$ cat config.mk
export PLATFORM = asap7
export DESIGN_NAME = viterbi_sched
export DESIGN_NICKNAME = d
export VERILOG_FILES = /design/src/rtl/viterbi_sched.sv
export SDC_FILE = /design/constraint.sdc
export NUM_CORES = 1
export LEC_CHECK = 0
export BUFFER_PORTS_ARGS = -buffer_cell BUFx4_ASAP7_75t_R
export CORE_ASPECT_RATIO = 0.9
export CORE_MARGIN = 3
export CORE_UTILIZATION = 50
export CORNER = TC
export DETAILED_ROUTE_END_ITERATION = 10
export PLACE_DENSITY = 0.68
export SYNTH_ARGS = -nofsm -noshare
export SYNTH_HDL_FRONTEND = slang
export SYNTH_SLANG_ARGS = --single-unit
export TNS_END_PERCENT = 100
$ cat constraint.sdc
# times in ps, capacitances in fF
create_clock -name clk -period 335 [get_ports clk]
set_input_delay 16.75 -clock clk [delete_from_list [all_inputs] [get_ports clk]]
set_output_delay 16.75 -clock clk [all_outputs]
set_load 10 [all_outputs]
$ cat src/rtl/viterbi_sched.sv
// Sequencing controller for the rate-1/2 K=3 Viterbi datapath: paces symbol intake,
// drives ACS/survivor writes, and runs block traceback reads over the survivor ring.
module viterbi_sched #(
  parameter int TB_DEPTH = 16,
  parameter int ADDR_W   = 5
) (
  input  logic              clk,
  input  logic              rst,
  input  logic              start,
  input  logic              in_valid,
  input  logic              in_last,
  output logic              in_ready,
  output logic              acs_clr,
  output logic              acs_en,
  output logic              mem_wr_en,
  output logic [ADDR_W-1:0] mem_wr_addr,
  output logic              tb_rd_en,
  output logic [ADDR_W-1:0] tb_rd_addr,
  output logic              tb_first,
  output logic              tb_last,
  output logic              busy,
  output logic              frame_done
);

  localparam int CNT_W = $clog2(TB_DEPTH + 1);
  localparam logic [CNT_W-1:0]  DEPTH_C = CNT_W'(TB_DEPTH);
  localparam logic [CNT_W-1:0]  CNT_ONE = CNT_W'(1);
  localparam logic [ADDR_W-1:0] PTR_ONE = ADDR_W'(1);

  typedef enum logic [2:0] {
    S_IDLE, S_INIT, S_ACS, S_TRACE, S_DONE
  } state_t;

  state_t            state_q, state_d;
  logic [ADDR_W-1:0] wr_ptr_q, wr_ptr_d;
  logic [ADDR_W-1:0] tb_ptr_q, tb_ptr_d;
  logic [CNT_W-1:0]  step_cnt_q, step_cnt_d;
  logic [CNT_W-1:0]  tb_cnt_q, tb_cnt_d;
  logic [CNT_W-1:0]  tb_len_q, tb_len_d;
  logic              last_flag_q, last_flag_d;

  logic             accept;
  logic             blk_end;
  logic             tb_end;
  logic [CNT_W-1:0] step_inc;

  assign accept   = (state_q == S_ACS) & in_valid;
  assign step_inc = step_cnt_q + CNT_ONE;
  // A block closes on the pair that fills it or on the frame's last pair.
  assign blk_end  = accept & ((step_inc == DEPTH_C) | in_last);
  assign tb_end   = (state_q == S_TRACE) & (tb_cnt_q == (tb_len_q - CNT_ONE));

  always_comb begin
    state_d     = state_q;
    wr_ptr_d    = wr_ptr_q;
    tb_ptr_d    = tb_ptr_q;
    step_cnt_d  = step_cnt_q;
    tb_cnt_d    = tb_cnt_q;
    tb_len_d    = tb_len_q;
    last_flag_d = last_flag_q;
    unique case (state_q)
      S_IDLE: begin
        if (start) state_d = S_INIT;
      end
      S_INIT: begin
        wr_ptr_d   = '0;
        step_cnt_d = '0;
        state_d    = S_ACS;
      end
      S_ACS: begin
        if (accept) begin
          wr_ptr_d   = wr_ptr_q + PTR_ONE;
          step_cnt_d = step_inc;
          if (blk_end) begin
            // Traceback starts from the survivor entry written by this very pair.
            tb_ptr_d    = wr_ptr_q;
            tb_len_d    = step_inc;
            tb_cnt_d    = '0;
            last_flag_d = in_last;
            state_d     = S_TRACE;
          end
        end
      end
      S_TRACE: begin
        tb_ptr_d = tb_ptr_q - PTR_ONE;
        tb_cnt_d = tb_cnt_q + CNT_ONE;
        if (tb_end) begin
          if (last_flag_q) begin
            state_d = S_DONE;
          end else begin
            step_cnt_d = '0;
            state_d    = S_ACS;
          end
        end
      end
      S_DONE: begin
        state_d = S_IDLE;
      end
      default: begin
        state_d = S_IDLE;
      end
    endcase
  end

  always_ff @(posedge clk or posedge rst) begin
    if (rst) begin
      state_q     <= S_IDLE;
      wr_ptr_q    <= '0;
      tb_ptr_q    <= '0;
      step_cnt_q  <= '0;
      tb_cnt_q    <= '0;
      tb_len_q    <= '0;
      last_flag_q <= 1'b0;
    end else begin
      state_q     <= state_d;
      wr_ptr_q    <= wr_ptr_d;
      tb_ptr_q    <= tb_ptr_d;
      step_cnt_q  <= step_cnt_d;
      tb_cnt_q    <= tb_cnt_d;
      tb_len_q    <= tb_len_d;
      last_flag_q <= last_flag_d;
    end
  end

  assign in_ready    = (state_q == S_ACS);
  assign acs_clr     = (state_q == S_INIT);
  assign acs_en      = accept;
  assign mem_wr_en   = accept;
  assign mem_wr_addr = wr_ptr_q;
  assign tb_rd_en    = (state_q == S_TRACE);
  assign tb_rd_addr  = tb_ptr_q;
  assign tb_first    = (state_q == S_TRACE) & (tb_cnt_q == '0);
  assign tb_last     = tb_end;
  assign busy        = (state_q != S_IDLE);
  assign frame_done  = (state_q == S_DONE);

endmodule

# Yosys cells after proc, flatten, opt, wreduce, memory -nomap -nowiden
# Index checks and enable logic that the tools add are counted.
# word_totals
in_bits	5
ff_bits	29
elab_cells	57
# op_classes
n_reduce_logical	11
n_addsub	5
n_eq_ne	11
n_mux	18
n_bitwise	5
# op_table
cell	n
$mux 5	8
$pmux 5 s2	3
$add 5x1->5 const B	3
$mux 3	5
$pmux 5 s3	1
$pmux 3 s4	1
$sub 5x1->5 const B	2
$reduce_and 4->1	2
$eq 3x2->1 const B	2
$ne 2x1->1 const B	3
$reduce_and 3->1	2
$reduce_bool 3->1	2
$eq 5x5->1	1
$eq 5x5->1 const B	1
$logic_not 5->1	1
$and 1x1->1	4
$ne 2x2->1 const B	2
$reduce_bool 2->1	2
$eq 3x1->1 const B	1
$eq 3x3->1 const B	1
$logic_not 3->1	1
$reduce_and 2->1	1
$or 1x1->1	1

# Longest topological paths before layout
# Gate-level depths: netlist of run 1.
# logic_depth
word_depth	7
ltp_mapped	9
depth_no_buf	9

# Worst setup path before layout of run 1
# OpenSTA, ideal clock, no wires.
# synth_timing
path_kind	flip-flop to flip-flop
from	register state_q[0]
to	register tb_ptr_q[2], in the netlist tb_rd_addr[2]
required_ps	312.3
setup_ps	22.7
path_slack_ps	15.7
path_stages_with_launch	10
arrival_time_ps	296.5
cell_sequence	DFFASRHQNx1 > AND2x4 > NAND2x2 > INVx6 > NAND2x2 > INVx8 > OAI21x1 > AND2x4 > AO21x1 > AO221x2
# synth_between
elab_chain_cells	5
elab_cells_between_ends	9
# synth_lines
item	line	source
start, declared	34	state_t state_q, state_d;
start signal, assigned	115	state_q <= state_d;
$eq 3x2->1 *	--	
net in_ready	12	output logic in_ready,
$and 1x1->1 *	47	assign accept = (state_q == S_ACS) & in_valid;
net acs_en	14	output logic acs_en,
$and 1x1->1	50	assign blk_end = accept & ((step_inc == DEPTH_C) | in_last);
$ne 2x1->1 (no line)	--	
$reduce_and 3->1 (no line) *	--	
end signal, assigned	117	tb_ptr_q <= tb_ptr_d;
end, declared	36	logic [ADDR_W-1:0] tb_ptr_q, tb_ptr_d;
# Mark *: on every way through the listed nets, which the timed path passes. The rest lies on a longest branch.
# A chain may end at the register's enable or synchronous reset.

# Final worst setup path of run 1
# layout_timing
from	register tb_cnt_q[4]
to	output port tb_last
# layout_between
elab_chain_cells	2
# layout_lines
item	line	source
start, declared	38	logic [CNT_W-1:0] tb_cnt_q, tb_cnt_d;
start signal, assigned	119	tb_cnt_q <= tb_cnt_d;
$eq 5x5->1	51	assign tb_end = (state_q == S_TRACE) & (tb_cnt_q == (tb_len_q - CNT_ONE));
$and 1x1->1	51	
end, declared	20	output logic tb_last,
# Every way passes these cells.

==> results of run 1 <==
==> area by class of cell <==
type                            count  area [um2]
Timing Repair Buffer               39        3.73
Multi-Input combinational cell    126        13.2
Tie cell                           29        1.27
Inverter                           31        1.53
Sequential cell                    29        11.0
Fill cell                         240        16.3
Clock buffer                        8       0.919
Tap cell                           48        1.40
==> what timing repair did <==
item / in CTS / in global routing
pin swaps: 1 / 3
setup buffers: 3 / 4
setup endpoints to repair: 2 / 2
hold buffers: 2 / 0
hold endpoints to repair: 1 / 0
gates resized for setup: 0 / 1
==> worst paths after layout <==
| kind | end | slack, ps |
|---|---|---|
| setup / recovery | tb_last | 11 |
| hold / removal | tb_len_q[4] | 3 |
| setup reg to reg | mem_wr_addr[4] | 20 |
| hold reg to reg | step_cnt_q[4] | 57 |
| max in group asynchronous | tb_len_q[4] | 262 |
| min in group asynchronous | mem_wr_addr[0] | 32 |
==> cells in the final DEF (no fill, tap or decap), types with 2 or more instances in the layout <==
master,synthesis,routed
AND2x2,5,5
AND2x4,2,2
AND3x1,14,14
AND4x1,3,3
AO21x1,11,11
AO21x2,2,2
AO32x1,3,3
AOI21x1,3,3
BUFx2,5,7
BUFx3,2,14
BUFx4,0,22
BUFx8,0,2
DFFASRHQNx1,29,29
INVx1,29,29
NAND2x1,16,16
NAND2x2,2,2
NAND3x1,3,3
NOR2x1,7,7
OA211x2,4,4
OA21x2,13,13
OAI21x1,9,9
OAI22x1,4,4
OR2x2,2,2
OR3x1,9,9
OR4x1,3,3
OR5x1,3,3
TIEHIx1,1,29
XNOR2x2,5,5
==> worst min-delay path, stage by stage <==
cell and delay (ps):
BUFx4 23, NAND2x1 9, AO21x1 20
==> power breakdown <==
part / internal (mW) / switching [mW] / leakage, nW
combinational: 0.219 / 0.286 / 19.3
sequential: 0.144 / 0.0428 / 4.73
clock: 0.0474 / 0.0361 / 1.13
==> registers in the layout, indices dropped and copies added, names as in the netlist <==
| signal | cells |
|---|---|
| tb_cnt_q | 5 |
| mem_wr_addr | 5 |
| last_flag_q | 1 |
| tb_rd_addr | 5 |
| step_cnt_q | 5 |
| tb_len_q | 5 |
| state_q | 3 |
==> through the flow <==
step / hold WS, ps / total power [mW] / worst slack [ps] / instance area, um2 / utilization [%]
finish: 3.34 / 0.775 / 11.1 / 33.0 / 66.9
global route: 0.979 / 0.802 / 4.12 / 33.0 / 66.9
CTS: 1.24 / 0.763 / 1.40 / 32.6 / 66.2
detailed placement: 58.0 / 0.673 / 34.3 / 31.3 / 63.5
global placement: 56.6 / 0.668 / 37.9 / 31.3 / 63.5
floorplan: 26.8 / 0.591 / 15.7 / 27.8 / -
==> cells in the mapped netlist (all sizes together) <==
cell type,number,area (um2)
INV,31,1.53
DFFASRHQN,29,11.0
NAND2,18,1.69
AND3,14,1.22
AO21,13,1.17
OA21,13,1.33
BUF,9,0.802
OAI21,9,1.05
OR3,9,0.787
AND2,7,0.729
NOR2,7,0.612
XNOR2,5,0.802
OA211,4,0.467
OAI22,4,0.583
AND4,3,0.306
AO32,3,0.350
AOI21,3,0.350
NAND3,3,0.481
OR4,3,0.306
OR5,3,0.350
OR2,2,0.175
AND5,1,0.117
AO221,1,0.160
AO22,1,0.131
TIEHI,1,0.0437
==> routing by layer <==
| layer | routed length (um) | up-vias | share of wire (%) |
|---|---|---|---|
| M7 | 0 | - | 0 |
| M6 | 0 | 0 | 0 |
| M5 | 16 | 0 | 2.9 |
| M4 | 57 | 24 | 10 |
| M3 | 282 | 125 | 50 |
| M2 | 203 | 1099 | 36 |
| M1 | - | 765 | - |
==> logic make-up (layout without fill, tap and decap cells) <==
logic type | after synthesis | count (layout)
xor+xnor | 5 | 5
flops | 29 | 29
buf+inv | 40 | 78
compound gates | 51 | 51
other cells | 1 | 29
simple gates | 70 | 70
==> results.toml, run 1 <==
[finish]
finalNetCount = 266
drive_above_1_share_pct = 32.4
syn2layout_area_growth_pct = 24.4
insertedDiodeCount = 0
final_cells = 310

[setup_path]
worstPathRequired_ps = 318
crit_family = "flip-flops"
cpPeakStageDelay_ps = 87
path_buf_inv = 1
cp.depth = 5
crit_start = "tb_cnt_q[4]"
path_class = "reg2out"
cp-start-kind = "flip-flop"
reg2regPathDepth = 9
cpMaxStageDelayCell = "DFFASRHQNx1"
crit_fanout = 6
cp.arrival_ps = 307
rr_startpoint = "state_q[0]"
path_cells = "XNOR2x2, OR4x1, NAND2x1, OA211x2, BUFx4f"
cp-end-kind = "output pin"

[run]
cap_violations = 0

[placement]
port_buffers = 23
hpwl_um = 427
gp_congestion = 0.563
dp.cells = 293

[floorplanning]
die_h_um = 12.9
ios = 24
fp.coreArea_um2 = 49.3
die_width_um = 13.7
die_area_um2 = 177
start_util_pct = 53.8
row_count = 24

[clock_network]
clk_latency_ps = 51
htreeDepth = 2
cts_buffers = 5
cts_sinks = 29
cts_tree = "built"
clockRootBuffer = "BUFx2"
cts.path.max_buffers = 2
path_clk_slew_ps = 30

[timing]
drv_slew = 0
finalCritPeriodShare_pct = 96.7
worst_pin_slew_ps = 244
clock.fmax_mhz = 3090
fin_tns_setup_ps = 0
min_period_ps = 324
setup_viol = 0
maxSlewHeadroom_pct = 23.8
finClkSkew_ps = 5.01
finalHoldViolCount = 0
rsz0062_at_grt = "false"

[outcome]
status = "finished clean"

[detailed_routing]
viasPerCell = 6.49
wire_per_inst_um = 1.80
wirelength_um = 559
first_pass_iters = 4
drtIter0Drc = 33
drc = 0
ant_nets = 0
vias = 2013

[synthesis]
syn_avg_cell_area_um2 = 0.135
ys_ff_latch = 29
yosysWarnings = 1
synth.cell_area_um2 = 26.5
synth_compound_area_share_pct = 21.0
ys_types = 33
synthXorXnorAreaFrac_pct = 3.02
yosys.area_share.simple_pct = 25.5
synthesis.instances = 196
synth-adder-area-share_pct = 0
synth_comb_area_leader = "simple AND/OR/NAND/NOR gates"
synth-seq-area-share_pct = 41.4

[global_route]
grtUsageTotal_pct = 3.81
grt_max_degree = 30
grt_first_pass_wirelength_um = 868
top_usage_layer = "M2"
grtUsagem4_pct = 1.60
gr-total-overflow = 0
grt_pass1_vias = 1790
m2_usage_pct = 7.88
use_m3_pct = 7.87

[hold_path]
holdPathStages = 3
hold_start = "in_last"
hold_class = "in2reg"

[power_and_ir_drop]
ir_worst_vdd_uv = 3780
power_density_nw_per_um2 = 23500
leakagePower_nw = 25.1
Note: power is estimated with default switching activity, not from simulation.
==> inputs of run 2 (changes only) <==
Settings changed: CORE_MARGIN 3 to unset, MAX_ROUTING_LAYER set to M5.
==> run 2 against run 1 <==
Compared with the run above: hold slack better by 12 ps; first-iteration DRC count is 73% higher; highest routed layer unchanged; largest power group unchanged; clock power is 2% lower; clock skew is 0.77 ps lower; non-clock buffer count is 1 higher; sequential share of layout area is 0.16 points lower; flip-flop and latch count stayed put; clock-buffer cell count stayed put; combinational power is 1% lower.
==> results.toml, run 2 (synthesized netlist as in run 1, its figures left out) <==
[global_route]
grtUsageTotal_pct = 9.82
grt_max_degree = 30
grt_pass1_vias = 1754
gr-total-overflow = 0
grt_first_pass_wirelength_um = 815

[placement]
port_buffers = 23
hpwl_um = 368
gp_congestion = 0.569

[finish]
insertedDiodeCount = 0
most-common-layout-cells = "DFFASRHQNx1 (29), TIEHIx1 (29), INVx1 (28), BUFx4 (22), NAND2x1 (16)"
syn2layout_area_growth_pct = 25.0
finalNetCount = 267
drive_above_1_share_pct = 33.1

[power_and_ir_drop]
seq_power_share_pct = 24.4
power_density_nw_per_um2 = 23200
switching_power_mw = 0.361
cell_internal_pwr_mw = 0.408
swShare_pct = 46.9
power_frac_comb_pct = 65.0
ir_worst_vdd_uv = 4370
p_clk_share_pct = 10.7
leakagePower_nw = 25.4
total_power_mw = 0.769

[setup_path]
crit_fanout = 2
worstPathRequired_ps = 318
cp.arrival_ps = 309
cp-start-kind = "flip-flop"
path_class = "reg2out"
cp-end-kind = "output pin"

[timing]
setup_viol = 0
maxSlewHeadroom_pct = 22.4
fin_tns_setup_ps = 0
min_period_ps = 326
rsz0062_at_grt = "false"
finClkSkew_ps = 4.24
finalCritPeriodShare_pct = 97.2
clock.fmax_mhz = 3070
finalHoldViolCount = 0
worst_pin_slew_ps = 248
drv_slew = 0

[detailed_routing]
wirelength_um = 489
wire_per_inst_um = 1.56
first_pass_iters = 2
drtIter0Drc = 57
viasPerCell = 6.44
vias = 2016
ant_nets = 0
drc = 0

[clock_network]
path_clk_slew_ps = 28
cts_sinks = 29
clk_latency_ps = 50
clockRootBuffer = "BUFx2"
htreeDepth = 2
cts_tree = "built"
cts_buffers = 5
cts.path.max_buffers = 2

[hold_path]
hold_class = "in2reg"

[floorplanning]
fp.coreArea_um2 = 51.4
row_count = 25
die_area_um2 = 86.2
start_util_pct = 51.6
die_width_um = 9.68
die_h_um = 8.91
ios = 24

[run]
cap_violations = 0

[outcome]
status = "finished clean"
## run 2: per-layer routing
layer | wire length [um] | part of all wire (%) | GRT usage, % | up-vias
M1 | - | - | - | 767
M2 | 198 | 40 | 17.6 | 1104
M3 | 228 | 47 | 14.4 | 123
M4 | 45 | 9.2 | 2.69 | 22
M5 | 18 | 3.7 | 2.31 | 0
M6 | 0 | 0 | - | 0
M7 | 0 | 0 | - | -
## run 2: final timing paths
kind / start / endpoint / slack (ps) / cells past startpoint
worst max register to register: state_q[2] / mem_wr_addr[4] / 21 / 9
min in group asynchronous: rst / mem_wr_addr[0] / 31 / 2
worst min-delay path: in_valid / last_flag_q / 15 / 3
max in group asynchronous: rst / tb_cnt_q[0] / 258 / 2
worst min register to register: step_cnt_q[4] / step_cnt_q[4] / 56 / 1
worst max-delay path: tb_len_q[2] / tb_last / 9 / 6
## run 2: per-stage QoR
stage | utilization, % | cell area [um2] | worst slack [ps] | hold slack [ps] | cells
finish | 64.5 | 33.2 | 9.33 | 15.4 | 313
global route | 64.5 | 33.2 | 3.13 | 10.9 | 313
CTS | 63.7 | 32.7 | 1.18 | 12.9 | 308
detailed placement | 61.2 | 31.5 | 30.6 | 57.6 | 296
global placement | 61.2 | 31.5 | 34.2 | 57.7 | 296
floorplan | - | 27.8 | 15.7 | 26.8 | 224
## run 2: layout make-up
class                      instances  area [um2]
multi-input combinational        126        13.2
clock buffer                       8       0.919
fill                             293        18.2
inverter                          31        1.55
tie                               29        1.27
timing repair buffer              40        3.82
tap                               50        1.46
sequential                        29        11.0
## run 2: what timing repair did
| action | in CTS | in global routing |
|---|---|---|
| resized for setup | 1 | 1 |
| gates cloned | 0 | 0 |
| hold buffers | 2 | 0 |
| pin swaps | 0 | 2 |
| endpoints found under the setup margin | 2 | 2 |
| setup buffers | 2 | 5 |
| endpoints found under the hold margin | 2 | 0 |
## run 2: worst max-delay path, cell delays in order (launching register included)
cell         delay [ps]
DFFASRHQNx1          73
BUFx3                28
XNOR2x2              36
OR5x1                55
INVx1                12
OA211x2              27
BUFx4f               27
## run 2: power by group through the flow
stage                     combinational (mW)  clock (mW)  sequential [mW]
after floorplan                        0.412           0            0.179
final                                  0.500      0.0820            0.187
after global routing                   0.518      0.0869            0.190
after detailed placement               0.477           0            0.196
after global placement                 0.477           0            0.195
after CTS                              0.487      0.0840            0.191
==> inputs of run 3 (changes only) <==
Settings changed: PLACE_DENSITY 0.68 to unset, PLACE_DENSITY_LB_ADDON set to 0.2.
==> run 3 against run 2 <==
Compared with the run above: combinational power about the same; flip-flop and latch count stayed put; clock-buffer cell count unchanged; sequential power about the same; wire length is 5.1% higher; critical path type unchanged; die area unchanged; via count is 1.7% higher; cell area down 0.53%; hold slack better by 1.8 ps.
==> results.toml, run 3 (synthesized netlist as in run 1, its figures left out) <==
[detailed_routing]
first_pass_iters = 4
wl_m4_um = 35
wl_m3_um = 257
wire_per_inst_um = 1.65
drc = 0
wirelength_um = 514
wl_m2_um = 203
vias = 2051
ant_nets = 0
drtIter0Drc = 53
viasPerCell = 6.57

[power_and_ir_drop]
power_frac_comb_pct = 65.1
p_clk_share_pct = 10.2
ir_worst_vdd_uv = 4590
seq_power_share_pct = 24.7
leakagePower_nw = 25.1
switching_power_mw = 0.363
power_density_nw_per_um2 = 23300
swShare_pct = 47.3
cell_internal_pwr_mw = 0.404

[setup_path]
crit_path_end = "tb_last"
r2r-end = "mem_wr_addr[4]"
reg2regPathDepth = 9
crit_fanout = 2
ff2ff_setup_slack_ps = 13
crit_start = "tb_len_q[2]"
worstPathRequired_ps = 318
path_cells = "BUFx3, XNOR2x2, OR5x1, INVx1, OA211x2, BUFx4f"
cpPeakStageDelay_ps = 70
cp-start-kind = "flip-flop"
rr_startpoint = "state_q[2]"
cp-end-kind = "output pin"
path_class = "reg2out"
cpMaxStageDelayCell = "DFFASRHQNx1"
cp.arrival_ps = 305

[floorplanning]
die_h_um = 8.91
fp.coreArea_um2 = 51.4
die_width_um = 9.68
start_util_pct = 51.6
die_area_um2 = 86.2
row_count = 25
ios = 24

[timing]
min_period_ps = 322
finalHoldViolCount = 0
fin_tns_setup_ps = 0
worst_pin_slew_ps = 250
finClkSkew_ps = 4.42
setup_viol = 0
rsz0062_at_grt = "false"
maxSlewHeadroom_pct = 22.0
drv_slew = 0
finalCritPeriodShare_pct = 96.1
clock.fmax_mhz = 3110

[clock_network]
cts_tree = "built"
clockRootBuffer = "BUFx2"
htreeDepth = 2
cts.path.max_buffers = 2
clk_latency_ps = 50
cts_sinks = 29
path_clk_slew_ps = 29
cts_buffers = 5

[outcome]
status = "finished clean"

[placement]
hpwl_um = 378
port_buffers = 23
gp_congestion = 0.562
post_dp_cell_area_um2 = 31.4

[finish]
most-common-layout-cells = "DFFASRHQNx1 (29), TIEHIx1 (29), INVx1 (28), BUFx4 (22), NAND2x1 (16)"
drive_above_1_share_pct = 32.8
final_core_util_pct = 64.2
fin_area_um2 = 33.0
finalNetCount = 266
syn2layout_area_growth_pct = 24.3
insertedDiodeCount = 0

[hold_path]
hold_class = "in2reg"

[global_route]
grt_first_pass_wirelength_um = 851
gr-total-overflow = 0
grt_max_degree = 30
grt_pass1_vias = 1785
grtUsageTotal_pct = 10.4

[run]
cap_violations = 0
==> run 3: worst min-delay path by stage <==
stage,startpoint,end,slack [ps],depth (start not counted)
after global routing,in_last,tb_len_q[4],15,4
after CTS,in_last,tb_len_q[4],0.1,3
after detailed placement,step_cnt_q[4],step_cnt_q[4],57,1
after floorplan,in_last,last_flag_q,27,1
after global placement,step_cnt_q[4],step_cnt_q[4],57,1
final,in_last,tb_len_q[4],17,4
==> run 3: layer usage <==
layer  up-vias  GRT usage, %  share of wire [%]
M7           -             -                  0
M3         124          15.6                 50
M4          27          2.40                6.8
M1         765             -                  -
M2        1135          18.5                 39
M6           0             -                  0
M5           0          2.72                3.5
==> run 3: through the flow <==
step	hold slack (ps)	power (mW)	worst slack, ps	instances
after detailed placement	57.2	0.670	31.2	295
after global routing	15.3	0.793	3.86	312
final	17.2	0.767	13.0	312
after CTS	0.0950	0.756	0.851	307
after global placement	56.8	0.668	34.7	295
after floorplan	26.8	0.591	15.7	224
==> run 3: cell type report <==
type,count,area [um2]
sequential,29,11.0
timing repair buffer,39,3.72
multi-input combinational,126,13.2
inverter,31,1.55
fill,295,18.4
tap,50,1.46
tie,29,1.27
clock buffer,8,0.846
==> run 3: power groups by stage <==
| stage | registers (mW) | clock network (mW) | logic, mW |
|---|---|---|---|
| global route | 0.192 | 0.0825 | 0.518 |
| global placement | 0.195 | 0 | 0.473 |
| detailed placement | 0.196 | 0 | 0.475 |
| CTS | 0.190 | 0.0801 | 0.485 |
| finish | 0.189 | 0.0785 | 0.499 |
| floorplan | 0.179 | 0 | 0.412 |
==> run 3: worst max-delay path, delay by kind of cell (launching register included) <==
family | cells | cell delay [ps]
AO/OA/AOI/OAI | 1 | 27
XOR/XNOR | 1 | 36
buffers and inverters | 3 | 65
flip-flops | 1 | 70
AND/OR/NAND/NOR | 1 | 55
==> run 3: timing repair <==
action | CTS | global route
gates resized for setup | 1 | 1
setup buffers | 2 | 4
hold buffers | 2 | 1
pin swaps | 0 | 2
hold endpoints to repair | 1 | 1
setup endpoints to repair | 2 | 2
